[src/rtl/mux_arb_nx1_pkg.sv]
// Shared definitions for the N-to-1 registered mux/arbiter slice.
package mux_pkg;

   localparam int MUX_N_DEF = 8;
   localparam int MUX_W_DEF = 32;

   // Drive value for rr_mode: fixed external select or round-robin.
   typedef enum logic {
      MUX_FIXED = 1'b0,
      MUX_RR    = 1'b1
   } mux_mode_e;

endpackage

[src/rtl/mux_arb_nx1_if.sv]
// Channel bundle between producers, the selection stage and the consumer.
// slave  : the mux/arbiter side.
// master : the environment (producers plus consumer).
interface mux_arb_nx1_if
   import mux_pkg::*;
#(
   parameter int N = MUX_N_DEF,
   parameter int W = MUX_W_DEF
) ();

   localparam int SW = $clog2(N);

   logic [N-1:0]   in_valid;
   logic [N*W-1:0] in_data;
   logic [N-1:0]   in_ready;
   logic [SW-1:0]  sel;
   logic           rr_mode;
   logic           out_valid;
   logic [W-1:0]   out_data;
   logic [SW-1:0]  out_ch;
   logic           out_ready;

   modport slave (
      input  in_valid, in_data, sel, rr_mode, out_ready,
      output in_ready, out_valid, out_data, out_ch
   );

   modport master (
      output in_valid, in_data, sel, rr_mode, out_ready,
      input  in_ready, out_valid, out_data, out_ch
   );

endinterface

[src/rtl/mux_arb_nx1_rr_arbiter.sv]
// Round-robin arbiter: the search starts one past the last granted channel
// and wraps. The pointer moves only when the caller reports a transfer.
module rr_arbiter
   import mux_pkg::*;
#(
   parameter  int N  = MUX_N_DEF,
   localparam int SW = $clog2(N)
) (
   input  logic          clk,
   input  logic          rst_n,
   input  logic [N-1:0]  req,
   input  logic          advance,
   output logic [SW-1:0] gnt_idx,
   output logic          gnt_valid
);

   logic [SW-1:0] r_last;
   logic [SW-1:0] w_dist [N];
   logic [SW-1:0] w_best;

   // Distance of each channel from the search start (last+1), modulo N.
   for (genvar gi = 0; gi < N; gi++) begin : g_dist
      int w_d;
      // Wrap negative distances back into 0..N-1.
      always_comb begin
         w_d = gi - int'(r_last) - 1;
         if (w_d < 0) begin
            w_d = w_d + N;
         end
         w_dist[gi] = SW'(w_d);
      end
   end

   // Smallest distance among requesting channels wins.
   always_comb begin
      gnt_valid = 1'b0;
      gnt_idx   = '0;
      w_best    = '0;
      for (int j = 0; j < N; j++) begin
         if (req[j] && (!gnt_valid || (w_dist[j] < w_best))) begin
            gnt_valid = 1'b1;
            gnt_idx   = SW'(j);
            w_best    = w_dist[j];
         end
      end
   end

   // Pointer reset to N-1 so channel 0 is first in line.
   always_ff @(posedge clk or negedge rst_n) begin
      if (!rst_n) begin
         r_last <= SW'(N - 1);
      end else if (advance) begin
         r_last <= gnt_idx;
      end
   end

endmodule

[src/rtl/mux_arb_nx1.sv]
// N-channel, W-bit registered multiplexer with valid/ready on every channel.
// Optional round-robin arbitration is compiled in with MUX_ARB_RR_EN;
// without it rr_mode is ignored and the external select is always used.
module mux_arb_nx1
   import mux_pkg::*;
#(
   parameter  int N  = MUX_N_DEF,
   parameter  int W  = MUX_W_DEF,
   localparam int SW = $clog2(N)
) (
   input logic           clk,
   input logic           rst_n,
   mux_arb_nx1_if.slave  bus
);

   localparam int NP = 1 << SW;

   logic [NP-1:0] w_valid_pad;
   logic [W-1:0]  w_chan [NP];
   logic          w_load;
   logic          w_fix_valid;
   logic          w_gnt_valid;
   logic [SW-1:0] w_gnt_idx;
   logic          w_xfer;
   logic [N-1:0]  w_ready;

   logic          r_out_valid;
   logic [W-1:0]  r_out_data;
   logic [SW-1:0] r_out_ch;

   // Pad channels up to a power of two so any select value indexes safely.
   for (genvar gi = 0; gi < NP; gi++) begin : g_pad
      if (gi < N) begin : g_real
         assign w_valid_pad[gi] = bus.in_valid[gi];
         assign w_chan[gi]      = bus.in_data[gi*W +: W];
      end else begin : g_void
         assign w_valid_pad[gi] = 1'b0;
         assign w_chan[gi]      = '0;
      end
   end

   assign w_load      = !r_out_valid || bus.out_ready;
   assign w_fix_valid = ({1'b0, bus.sel} < (SW+1)'(N)) && w_valid_pad[bus.sel];

`ifdef MUX_ARB_RR_EN
   logic          w_rr_active;
   logic [SW-1:0] w_rr_idx;
   logic          w_rr_valid;
   logic          w_rr_adv;

   assign w_rr_active = (bus.rr_mode == MUX_RR);
   assign w_rr_adv    = w_load && w_rr_active && w_rr_valid && rst_n;
   assign w_gnt_idx   = w_rr_active ? w_rr_idx   : bus.sel;
   assign w_gnt_valid = w_rr_active ? w_rr_valid : w_fix_valid;

   rr_arbiter #(.N(N)) u_rr_arbiter (
      .clk       (clk),
      .rst_n     (rst_n),
      .req       (bus.in_valid),
      .advance   (w_rr_adv),
      .gnt_idx   (w_rr_idx),
      .gnt_valid (w_rr_valid)
   );
`else
   logic w_unused_rr_mode;

   assign w_unused_rr_mode = bus.rr_mode;
   assign w_gnt_idx        = bus.sel;
   assign w_gnt_valid      = w_fix_valid;
`endif

   assign w_xfer = w_load && w_gnt_valid;

   // One-hot ready toward the granted channel; silenced while in reset.
   for (genvar gi = 0; gi < N; gi++) begin : g_ready
      assign w_ready[gi] = w_xfer && rst_n && (w_gnt_idx == SW'(gi));
   end
   assign bus.in_ready = w_ready;

   // Output stage: load on transfer, drop valid when drained with no grant.
   always_ff @(posedge clk or negedge rst_n) begin
      if (!rst_n) begin
         r_out_valid <= 1'b0;
         r_out_data  <= '0;
         r_out_ch    <= '0;
      end else if (w_load) begin
         r_out_valid <= w_gnt_valid;
         if (w_gnt_valid) begin
            r_out_data <= w_chan[w_gnt_idx];
            r_out_ch   <= w_gnt_idx;
         end
      end
   end

   assign bus.out_valid = r_out_valid;
   assign bus.out_data  = r_out_data;
   assign bus.out_ch    = r_out_ch;

endmodule

[src/flat_wrapper.sv]
// flat-port wrapper written by rule: the top's interface ports become plain ports
module mux_arb_nx1_flat import mux_pkg::*;
#(
   parameter  int N  = MUX_N_DEF,
   parameter  int W  = MUX_W_DEF,
   localparam int SW = $clog2(N)
)
  (clk, rst_n, bus_in_valid, bus_in_data, bus_sel, bus_rr_mode, bus_out_ready, bus_in_ready, bus_out_valid, bus_out_data, bus_out_ch);
  mux_arb_nx1_if #(.N(N), .W(W)) bus_i ();
  input logic clk;
  input logic rst_n;
  input wire logic [$bits(bus_i.in_valid)-1:0] bus_in_valid;
  input wire logic [$bits(bus_i.in_data)-1:0] bus_in_data;
  input wire logic [$bits(bus_i.sel)-1:0] bus_sel;
  input wire logic [$bits(bus_i.rr_mode)-1:0] bus_rr_mode;
  input wire logic [$bits(bus_i.out_ready)-1:0] bus_out_ready;
  output wire logic [$bits(bus_i.in_ready)-1:0] bus_in_ready;
  output wire logic [$bits(bus_i.out_valid)-1:0] bus_out_valid;
  output wire logic [$bits(bus_i.out_data)-1:0] bus_out_data;
  output wire logic [$bits(bus_i.out_ch)-1:0] bus_out_ch;
  assign bus_i.in_valid = bus_in_valid;
  assign bus_i.in_data = bus_in_data;
  assign bus_i.sel = bus_sel;
  assign bus_i.rr_mode = bus_rr_mode;
  assign bus_i.out_ready = bus_out_ready;
  assign bus_in_ready = bus_i.in_ready;
  assign bus_out_valid = bus_i.out_valid;
  assign bus_out_data = bus_i.out_data;
  assign bus_out_ch = bus_i.out_ch;
  mux_arb_nx1 #(.N(N), .W(W)) u_core (.clk(clk), .rst_n(rst_n), .bus(bus_i));
endmodule
[config.mk]
export PLATFORM = ihp-sg13g2
export DESIGN_NAME = mux_arb_nx1_flat
export DESIGN_NICKNAME = d
export VERILOG_FILES = /design/src/rtl/mux_arb_nx1_pkg.sv /design/src/rtl/mux_arb_nx1_if.sv /design/src/rtl/mux_arb_nx1_rr_arbiter.sv /design/src/rtl/mux_arb_nx1.sv /design/src/flat_wrapper.sv
export SDC_FILE = /design/constraint.sdc
export NUM_CORES = 1
export LEC_CHECK = 0
export BUFFER_PORTS_ARGS = -buffer_cell sg13g2_buf_2
export CORE_AREA = 18 18 147 150
export CTS_CLUSTER_DIAMETER = 150
export CTS_CLUSTER_SIZE = 4
export DETAILED_ROUTE_END_ITERATION = 10
export DIE_AREA = 0 0 165 168
export HOLD_SLACK_MARGIN = 0.1
export PLACE_DENSITY = 0.77
export SLEW_MARGIN = 20
export SYNTH_ARGS = -nofsm -noshare
export SYNTH_HDL_FRONTEND = slang
export SYNTH_SLANG_ARGS = --single-unit
[constraint.sdc]
create_clock -name clk -period 0.96 [get_ports clk]
set_input_delay 0.096 -clock clk [delete_from_list [all_inputs] [get_ports clk]]
set_output_delay 0.096 -clock clk [all_outputs]
set_load 0.01 [all_outputs]
==> summary.txt, run 1 <==
Detailed routing
  – DRT Wirelength: 22.03 mm
  – DRC Markers: 0
  – Routed WL per cell: 37.27 um
  – Via count: 3423
  – Drt pass-1 iters: 4
  – Iter 0 DRT Violations: 190
  – Vias per cell: 5.792
  – Final ANT Viol Nets: 0

Synth
  – Yosys warns: 1
  – Number of synthesized register bits: 36
  – Cells after synthesis: 215
  – Syn_area_per_cell: 28.64 um2
  – Synth top area share: 40.22%
  – Netlist cell types: 15
  – Seq/Total Area, Yosys: 28.64%
  – Area contributors post-synth: mux4_1 40%, dfrbpq_1 29%, mux2_1 21%
  – Area leader, netlist: mux4_1
  – Post-synthesis cell area: 0.006158 mm2
  – Syn_nets: 486

Setup path
  – Crit end category: flip-flop
  – R2r setup slk: -0.06 ns
  – Largest delay share family, worst path: multiplexers
  – Critical Path RT: 1.07 ns
  – Setup crit start: bus_sel[1]
  – Critical Path AT: 1.15 ns
  – Crit-path cells: buf_16, mux2_1, mux4_1, nand2_2, buf_8, buf_1, buf_8, mux2_1
  – Reg2Reg Launch Point: u_core.bus.out_valid
  – Max FO, Critical Path: 8
  – Critical path buffer and inverter count: 4
  – Max incr delay on CP: 0.21 ns
  – Worst setup SP type: primary input
  – Slowest cell on crit path: mux4_1
  – R2r endpoint: u_core.bus.out_data[21]
  – WS Path Type: primary input to flip-flop
  – Setup crit end: u_core.bus.out_data[21]
  – CP Depth: 8
  – Reg2reg path depth: 6

Layout
  – Layout Nets: 860
  – Final Instance Count excl. Fillers: 591
  – Most frequent cells in the layout: 325 x buf_2, 71 x mux2_1, 65 x mux4_1
  – Diode count: 0
  – Most common cell after layout, fill and taps aside: buf_2
  – Share of cells above drive strength 1: 63.45%
  – Area Growth Syn to Fin: 62.55%

Floorplanning
  – Die width: 165 um
  – # Taps: 0
  – Ports: 315
  – # rows: 34
  – Core area: 0.01653 mm2
  – Initial cell density of the core: 37.25%
  – Die ar.: 0.02772 mm2
  – Die Y: 168 um

Clocking
  – CTS Hold Bufs: 0
  – CTS tree: built
  – Clock root buffer: buf_4
  – CTS buffer count: 9
  – Clock transition at path regs: 0.04 ns
  – Worst skew pair latency: 0.22 ns
  – H-Tree Level Count: 3
  – CTS sink count: 36
  – Maximum clock path buffer count: 2

Pwr
  – Power Dens Cells: 568.2 mW/mm2
  – Leakage power: 0.5057 uW
  – VDD IR max: 6.537 mV

Global routing
  – Grt Metal3 use: 14.95%
  – GRT overflow: 0
  – Vias in the first global route: 3866
  – Metal2 Use GR: 28.01%
  – GR Util Metal4: 0.5457%
  – GRT Total Usage: 10.54%
  – Global-route wire length before repair: 31.67 mm
  – Antenna violations before repair: 0
  – Busiest grt layer: Metal2
  – Largest net degree at the start of global routing: 9

Worst hold path
  – HP Class: primary input to flip-flop

Timing
  – Slew Viols, Final: 0
  – Clk_skew: 0.004163 ns
  – Final setup violation count: 22
  – RSZ-0062 raised after global routing: yes
  – Max-fanout violation count: 0
  – Fmax achieved: 959.8 MHz
  – Tmin final: 1.042 ns
  – Worst slew pin tran: 0.1952 ns
  – Final Hold Viols: 0
  – Max_slew headroom: 92.21%
  – Final period utilization: 108.5%
  – Final WS setup: -0.08191 ns

Status
  – Status: finished with violations
  – Failing checks: setup timing

Placed design
  – IO buf count: 313
  – Placed insts: 576
  – Detail Placement HPWL: 19.71 mm
  – Pre-CTS setup slack: -0.2171 ns
  – Final Wtd Congestion: 0.6541

Run
  – Max_cap viols: 0
[kinds of logic after synthesis]
logic type	Yosys count	share of synthesized area [%]
buffers and inverters	28	7.160
DFF	36	28.64
muxes	136	61.14
and+or+nand+nor	15	3.064
[state kept, by name, indices dropped and copies added (netlist names)]
name,count
u_core.bus.out_data,32
u_core.bus.out_ch,3
u_core.bus.out_valid,1
[synthesized netlist by cell type]
| master | number |
|---|---|
| mux2_1 | 71 |
| mux4_1 | 65 |
| dfrbpq_1 | 36 |
| buf_2 | 10 |
| buf_1 | 9 |
| buf_16 | 5 |
| nor3_1 | 4 |
| nor4_2 | 4 |
| buf_8 | 2 |
| inv_1 | 2 |
| nand2_1 | 2 |
| nand2b_1 | 2 |
| nand2_2 | 1 |
| nand3_1 | 1 |
| nand3b_1 | 1 |
[worst min path at each step]
stage	slack [ns]	startpoint	to	cells after the start
finish	0.15	bus_out_ready	u_core.bus.out_valid	4
CTS	0.13	bus_out_ready	u_core.bus.out_valid	4
detailed placement	0.31	u_core.bus.out_valid	u_core.bus.out_valid	2
global route	0.13	bus_out_ready	u_core.bus.out_valid	4
floorplan	0.19	rst_n	u_core.bus.out_ch[0]	0
global placement	0.31	u_core.bus.out_valid	u_core.bus.out_valid	2
[routing by layer]
metal | wire length [um] | up-vias
Metal5 | 23 | -
Metal4 | 687 | 2
Metal2 | 12540 | 1582
Metal1 | - | 1754
Metal3 | 8774 | 85
[tightest hold or removal path, stage by stage]
cell and delay, ns:
buf_2 0.05, nand2b_1 0.08, buf_1 0.08, nand2_1 0.04
[power by group]
| group | internal (uW) | switching (uW) | total [uW] |
|---|---|---|---|
| clock | 356 | 366 | 722 |
| sequential | 2610 | 155 | 2770 |
| combinational | 1420 | 785 | 2200 |
[per-stage QoR]
step                      TNS [ns]  hold WS [ns]  instance area [um2]  power, uW  util [%]
after floorplan             -2.895        0.1930                 6202       3887         -
after global placement      -5.816        0.3062                 9763       4890     59.05
after detailed placement    -6.575        0.3090                 9763       4969     59.05
after CTS                   -1.235        0.1293                10010       5732     60.55
after global routing        -2.497        0.1283                10010       5962     60.55
final                       -1.362        0.1454                10010       5688     60.55
[timing repair]
action | in CTS | in global routing
pin swaps | 2 | 2
endpoints found under the setup margin | 8 | 23
resized for setup | 8 | 0
setup buffers | 2 | 0
[final cells by class]
class,count,area [um2]
clock inverter,4,21.77
inverter,2,10.89
timing repair buffer,389,4108
clock buffer,9,130.6
sequential,36,1764
multi-input combinational,151,3975
fill,827,6523
No activity file was read; power rests on OpenSTA's default activity.
==> inputs of run 2 (changes only) <==
--- a/config.mk
+++ b/config.mk
@@ -6,13 +6,14 @@
 export NUM_CORES = 1
 export LEC_CHECK = 0
 export BUFFER_PORTS_ARGS = -buffer_cell sg13g2_buf_2
-export CORE_AREA = 18 18 147 150
+export CORE_AREA = 18 18 145 148
+export CTS_BUF_LIST = sg13g2_buf_8
 export CTS_CLUSTER_DIAMETER = 150
 export CTS_CLUSTER_SIZE = 4
 export DETAILED_ROUTE_END_ITERATION = 10
-export DIE_AREA = 0 0 165 168
+export DIE_AREA = 0 0 163 166
 export HOLD_SLACK_MARGIN = 0.1
-export PLACE_DENSITY = 0.77
+export PLACE_DENSITY = 0.79
 export SLEW_MARGIN = 20
 export SYNTH_ARGS = -nofsm -noshare
 export SYNTH_HDL_FRONTEND = slang
==> summary.txt, run 2 (same netlist as run 1, synthesis figures left out) <==
Status
  – Status: finished with violations
  – Failing checks: setup timing

Layout
  – Final instance area: 0.01010 mm2
  – Most frequent cells in the layout: 321 x buf_2, 71 x mux2_1, 65 x mux4_1
  – Area Growth Syn to Fin: 64.00%
  – Most common cell after layout, fill and taps aside: buf_2
  – Max FFs per register: 32
  – Share of cells above drive strength 1: 64.32%
  – Fill cells: 785
  – Layout Nets: 852
  – Diode count: 0

Detailed routing
  – Drt pass-1 iters: 4
  – Final ANT Viol Nets: 0
  – DRC Markers: 0
  – Via count: 3278
  – Routed WL per cell: 37.11 um
  – Iter 0 DRT Violations: 198
  – DRT Wirelength: 21.64 mm
  – Vias per cell: 5.623

Pwr
  – Sw Share: 22.12%
  – Cell-internal power: 4747 uW
  – Leakage power: 0.4938 uW
  – Power Dens Cells: 603.7 mW/mm2
  – Sequential Power Share: 45.4%
  – Clk pwr share: 18.4%
  – VDD IR max: 18.77 mV
  – Net Sw Power: 1348 uW
  – Total power: 6096 uW
  – Logic gate share of total power: 36.2%

Global routing
  – GRT overflow: 0
  – GR Util Metal4: 0.5225%
  – Antenna violations before repair: 0
  – Global-route wire length before repair: 30.38 mm
  – Grt Metal3 use: 14.33%
  – Largest net degree at the start of global routing: 9
  – Busiest grt layer: Metal2
  – Vias in the first global route: 3638
  – GRT Total Usage: 10.32%
  – Metal2 Use GR: 27.86%

Timing
  – Fmax achieved: 982.3 MHz
  – Max-fanout violation count: 0
  – Slew Viols, Final: 0
  – RSZ-0062 raised after global routing: yes
  – Final WS setup: -0.05797 ns
  – TNS Setup: -0.1699 ns
  – Final period utilization: 106.0%
  – Max_slew headroom: 90.37%
  – Worst slew pin tran: 0.2414 ns
  – Final Hold Viols: 0
  – Clk_skew: 0.002778 ns
  – Final setup violation count: 6
  – Tmin final: 1.018 ns
  – Fin Hold WS: 0.1439 ns

Floorplanning
  – Die Y: 166 um
  – # Taps: 0
  – Core area: 0.01629 mm2
  – Ports: 315
  – # rows: 34
  – Die width: 163 um
  – Die ar.: 0.02706 mm2
  – Initial cell density of the core: 37.81%

Clocking
  – Clock root buffer: buf_8
  – CTS Hold Bufs: 0
  – CTS sink count: 36
  – Worst skew pair latency: 0.17 ns
  – H-Tree Level Count: 3
  – CTS tree: built
  – Maximum clock path buffer count: 2
  – Clock transition at path regs: 0.03 ns
  – CTS buffer count: 9

Setup path
  – Worst setup SP type: primary input
  – WS Path Type: primary input to output pin
  – Max FO, Critical Path: 6
  – Max incr delay on CP: 0.18 ns
  – Slowest cell on crit path: mux4_1
  – Crit end category: output pin
  – Crit-path cells: buf_16, mux2_1, mux4_1, nand2_2, buf_8, buf_1, nor4_2, buf_2
  – Critical Path RT: 0.86 ns
  – Critical Path AT: 0.92 ns

Placed design
  – Placed Area: 0.009729 mm2
  – Final Wtd Congestion: 0.6599
  – Detail Placement HPWL: 19.23 mm
  – IO buf count: 313

Run
  – Max_cap viols: 0

Worst hold path
  – HP Class: primary input to flip-flop
[run 2: worst paths after layout]
| check | from | endpoint | slack [ns] | cells past startpoint |
|---|---|---|---|---|
| worst max register to register | u_core.bus.out_valid | u_core.bus.out_data[21] | 0.06 | 6 |
| worst min-delay path | bus_out_ready | u_core.bus.out_valid | 0.14 | 3 |
| max in group asynchronous | rst_n | u_core.bus.out_data[16] | 0.38 | 3 |
| min in group asynchronous | rst_n | u_core.bus.out_data[20] | 0.31 | 2 |
| worst max-delay path | bus_sel[1] | bus_in_ready[0] | -0.06 | 8 |
| worst min register to register | u_core.bus.out_data[9] | u_core.bus.out_data[9] | 0.31 | 1 |
[run 2: critical path, delay by kind of cell]
kind | cells | cell delay (ns)
muxes | 2 | 0.30
buffers and inverters | 4 | 0.36
and+or+nand+nor | 2 | 0.17
[run 2: stage by stage]
| step | instances | worst slack (ns) | utilization (%) |
|---|---|---|---|
| final | 583 | -0.05797 | 62.01 |
| after global routing | 583 | -0.08649 | 62.01 |
| after CTS | 581 | -0.04179 | 61.92 |
| after detailed placement | 563 | -0.1687 | 59.74 |
| after global placement | 563 | -0.1478 | 59.74 |
| after floorplan | 215 | -0.08334 | - |
[run 2: cell type report]
class / instances / area (um2) / area share [%]
clock buffer: 9 / 212.3 / 2.102
multi-input combinational: 151 / 3983 / 39.44
timing repair buffer: 381 / 4106 / 40.66
sequential: 36 / 1764 / 17.46
inverter: 2 / 12.70 / 0.1258
clock inverter: 4 / 21.77 / 0.2156
[run 2: what timing repair did]
action,CTS,global route
gates resized for setup,7,0
setup buffers,5,2
setup endpoints to repair,8,32
pin swaps,3,2
[run 2: power by group through the flow]
| stage | clock network, uW | registers, uW | logic, uW |
|---|---|---|---|
| after floorplan | 0 | 2850 | 1040 |
| after global placement | 0 | 2780 | 2110 |
| after detailed placement | 0 | 2790 | 2170 |
| after CTS | 1150 | 2780 | 2210 |
| after global routing | 1220 | 2810 | 2330 |
| final | 1120 | 2770 | 2210 |
[run 2: metal layers]
layer   wire [um]  part of all wire (%)  vias to the layer above
Metal5          0                     0                        -
Metal4        444                   2.1                        0
Metal3       8547                    40                       50
Metal2      12640                    58                     1485
Metal1          -                     -                     1743
==> inputs of run 3 (changes only) <==
--- a/config.mk
+++ b/config.mk
@@ -6,15 +6,16 @@
 export NUM_CORES = 1
 export LEC_CHECK = 0
 export BUFFER_PORTS_ARGS = -buffer_cell sg13g2_buf_2
-export CORE_AREA = 18 18 145 148
+export CORE_AREA = 18 18 146 149
 export CTS_BUF_LIST = sg13g2_buf_8
 export CTS_CLUSTER_DIAMETER = 150
 export CTS_CLUSTER_SIZE = 4
 export DETAILED_ROUTE_END_ITERATION = 10
-export DIE_AREA = 0 0 163 166
+export DIE_AREA = 0 0 164 167
 export HOLD_SLACK_MARGIN = 0.1
-export PLACE_DENSITY = 0.79
+export PLACE_DENSITY = 0.78
 export SLEW_MARGIN = 20
 export SYNTH_ARGS = -nofsm -noshare
 export SYNTH_HDL_FRONTEND = slang
+export SYNTH_HIERARCHICAL = 1
 export SYNTH_SLANG_ARGS = --single-unit
==> summary.txt, run 3 <==
Status
  – Status: finished with violations
  – Failing checks: setup timing

Detailed routing
  – Metal3 routed WL: 9.506 mm
  – Final ANT Viol Nets: 0
  – DRC Markers: 0
  – DRT Wirelength: 21.37 mm
  – Iter 0 DRT Violations: 105
  – Via count: 3379
  – Wire length on Metal4: 379 um
  – Drt pass-1 iters: 4
  – Routed WL per cell: 36.54 um
  – Wire length on Metal2: 11.49 mm
  – Vias per cell: 5.776

Layout
  – Final instance area: 0.009800 mm2
  – Area Growth Syn to Fin: 57.74%
  – Most common cell after layout, fill and taps aside: buf_2
  – Most frequent cells in the layout: 320 x buf_2, 67 x mux2_1, 64 x mux4_1
  – Max FFs per register: 32
  – Share of cells above drive strength 1: 63.08%
  – Sequential cell area: 0.001764 mm2
  – Multi-input gate area: 0.003997 mm2
  – Layout Nets: 854
  – Diode count: 0
  – Fill cells: 819

Synth
  – Syn_nets: 492
  – Cells after synthesis: 221
  – Number of synthesized register bits: 36
  – Synth top area share: 39.25%
  – Seq/Total Area, Yosys: 28.39%
  – Yosys warns: 4
  – Ys flop type: dfrbpq_1
  – Area leader, netlist: mux4_1
  – Netlist cell types: 15
  – Syn_area_per_cell: 28.11 um2
  – Post-synth top cells: 67 x mux2_1, 64 x mux4_1, 36 x dfrbpq_1, 9 x buf_1, 7 x nand2b_1
  – Post-synthesis cell area: 0.006213 mm2
  – Area contributors post-synth: mux4_1 39%, dfrbpq_1 28%, mux2_1 20%
  – Most frequent cell after synthesis: mux2_1

Pwr
  – Leakage power: 0.5078 uW
  – Total power: 5916 uW
  – VDD IR max: 4.562 mV
  – Net Sw Power: 1296 uW
  – Sw Share: 21.91%
  – Sequential Power Share: 46.0%
  – Clk pwr share: 18.7%
  – Power Dens Cells: 603.7 mW/mm2
  – Cell-internal power: 4619 uW
  – Logic gate share of total power: 35.3%

Setup path
  – Largest delay share family, worst path: buffers and inverters
  – WS Path Type: primary input to flip-flop
  – Max FO, Critical Path: 8
  – Critical path buffer and inverter count: 6
  – Most frequent CP cell: buf_16
  – Crit end category: flip-flop
  – Crit-path cells: buf_16, buf_16, nand2_1, nand4_1, nand4_1, nand2b_2, buf_1, buf_8, buf_16, buf_4, mux2_1
  – CP Depth: 11
  – Slowest cell on crit path: mux2_1
  – Critical Path AT: 1.08 ns
  – Critical Path RT: 1.01 ns
  – Worst setup SP type: primary input
  – Max incr delay on CP: 0.16 ns
  – Reg2reg path depth: 7

Timing
  – Worst slew pin tran: 0.2400 ns
  – Final Hold Viols: 0
  – Final setup violation count: 41
  – RSZ-0062 raised after global routing: yes
  – Tmin final: 1.032 ns
  – Final period utilization: 107.5%
  – Fmax achieved: 969.1 MHz
  – Clk_skew: 0.001409 ns
  – Final WS setup: -0.07187 ns
  – Max_slew headroom: 90.43%
  – Slew Viols, Final: 0
  – Max-fanout violation count: 0

Run
  – Max_cap viols: 0

Global routing
  – Largest net degree at the start of global routing: 9
  – GRT Total Usage: 10.06%
  – Global-route wire length before repair: 30.23 mm
  – Vias in the first global route: 3837
  – GRT overflow: 0
  – Antenna violations before repair: 0

Floorplanning
  – Ports: 315
  – Die ar.: 0.02739 mm2
  – # rows: 34
  – Die width: 164 um
  – Die Y: 167 um
  – Initial cell density of the core: 37.86%
  – Core area: 0.01641 mm2
  – # Taps: 0

Clocking
  – CTS buffer count: 9
  – H-Tree Level Count: 3
  – Worst skew pair latency: 0.17 ns
  – CTS tree: built
  – CTS sink count: 36
  – Maximum clock path buffer count: 2
  – Clock root buffer: buf_8
  – Clock transition at path regs: 0.03 ns

Worst hold path
  – Worst hold path depth: 3
  – HP Class: primary input to flip-flop

Placed design
  – Detail Placement HPWL: 19.00 mm
  – Placed Area: 0.009348 mm2
  – Final Wtd Congestion: 0.6321
  – IO buf count: 313
[run 3: cell count changes after synthesis, sizes merged]
cell / before / now
mux4: 65 / 64
nor3: 4 / 2
nand2b: 2 / 7
mux2: 71 / 67
nor4: 4 / 6
nand4: 0 / 5
nand3b: 1 / 0
buf: 26 / 25
nand2: 3 / 6
[run 3: cell families (layout without fill, tap and decap cells)]
family                 Yosys count  after routing  share of synthesized area, %
multiplexers                   131            131                         58.82
flip-flops                      36             36                         28.39
AND/OR/NAND/NOR                 27             27                         5.374
buffers and inverters           27            391                         7.418
[run 3: worst reg2reg max path: stages (launching register included)]
cell and delay, ns:
dfrbpq_1 0.18, nand2b_1 0.10, nand2b_2 0.07, buf_1 0.09, buf_8 0.08, buf_16 0.07, buf_4 0.10, mux2_1 0.16
[run 3: stage by stage]
step	std cells	util [%]	setup slack, ns	hold slack (ns)	setup TNS (ns)
6_report	585	59.72	-0.07187	0.1583	-2.279
5_1_grt	585	59.72	-0.1705	0.1582	-5.413
4_1_cts	587	59.49	-0.03977	0.1369	-0.2531
3_5_place_dp	565	56.97	-0.2382	0.3065	-8.867
3_3_place_gp	565	56.97	-0.1839	0.3082	-7.179
2_1_floorplan	221	-	-0.01237	0.1930	-0.3158
[run 3: final cells by class]
class	count	share of cell area [%]
inverters	2	0.1852
repair buffers	376	38.64
multi-input cells	158	40.79
clock buffers	9	2.166
flip-flops and latches	36	18.00
clock inverters	4	0.2222
[run 3: routing by layer]
metal	track usage [%]	part of all wire (%)	vias up
Metal1	-	-	1753
Metal2	24.91	54	1572
Metal3	16.06	44	54
Metal4	0.1304	1.8	0
Metal5	0	0	-
[run 3: worst paths after layout]
check / startpoint / endpoint / slack (ns)
max: bus_sel[0] / u_core/bus.out_data[29] / -0.07
min: bus_out_ready / u_core/bus.out_valid / 0.16
max reg2reg: u_core/bus.out_valid / u_core/bus.out_data[29] / -0.01
min reg2reg: u_core/bus.out_data[30] / u_core/bus.out_data[30] / 0.31
max in group asynchronous: rst_n / u_core/bus.out_data[13] / 0.39
min in group asynchronous: rst_n / u_core/bus.out_data[29] / 0.30
[run 3: power groups by stage]
stage,clock [uW],sequential [uW],combinational [uW]
floorplan,0,2800,1010
global placement,0,2740,1970
detailed placement,0,2740,2030
CTS,1140,2730,2080
global route,1200,2760,2220
finish,1110,2720,2090
[run 3: timing repair]
item	CTS	global route
pin swaps	11	1
hold buffers	0	0
resized for setup	11	5
setup endpoints to repair	41	43
setup buffers	11	1
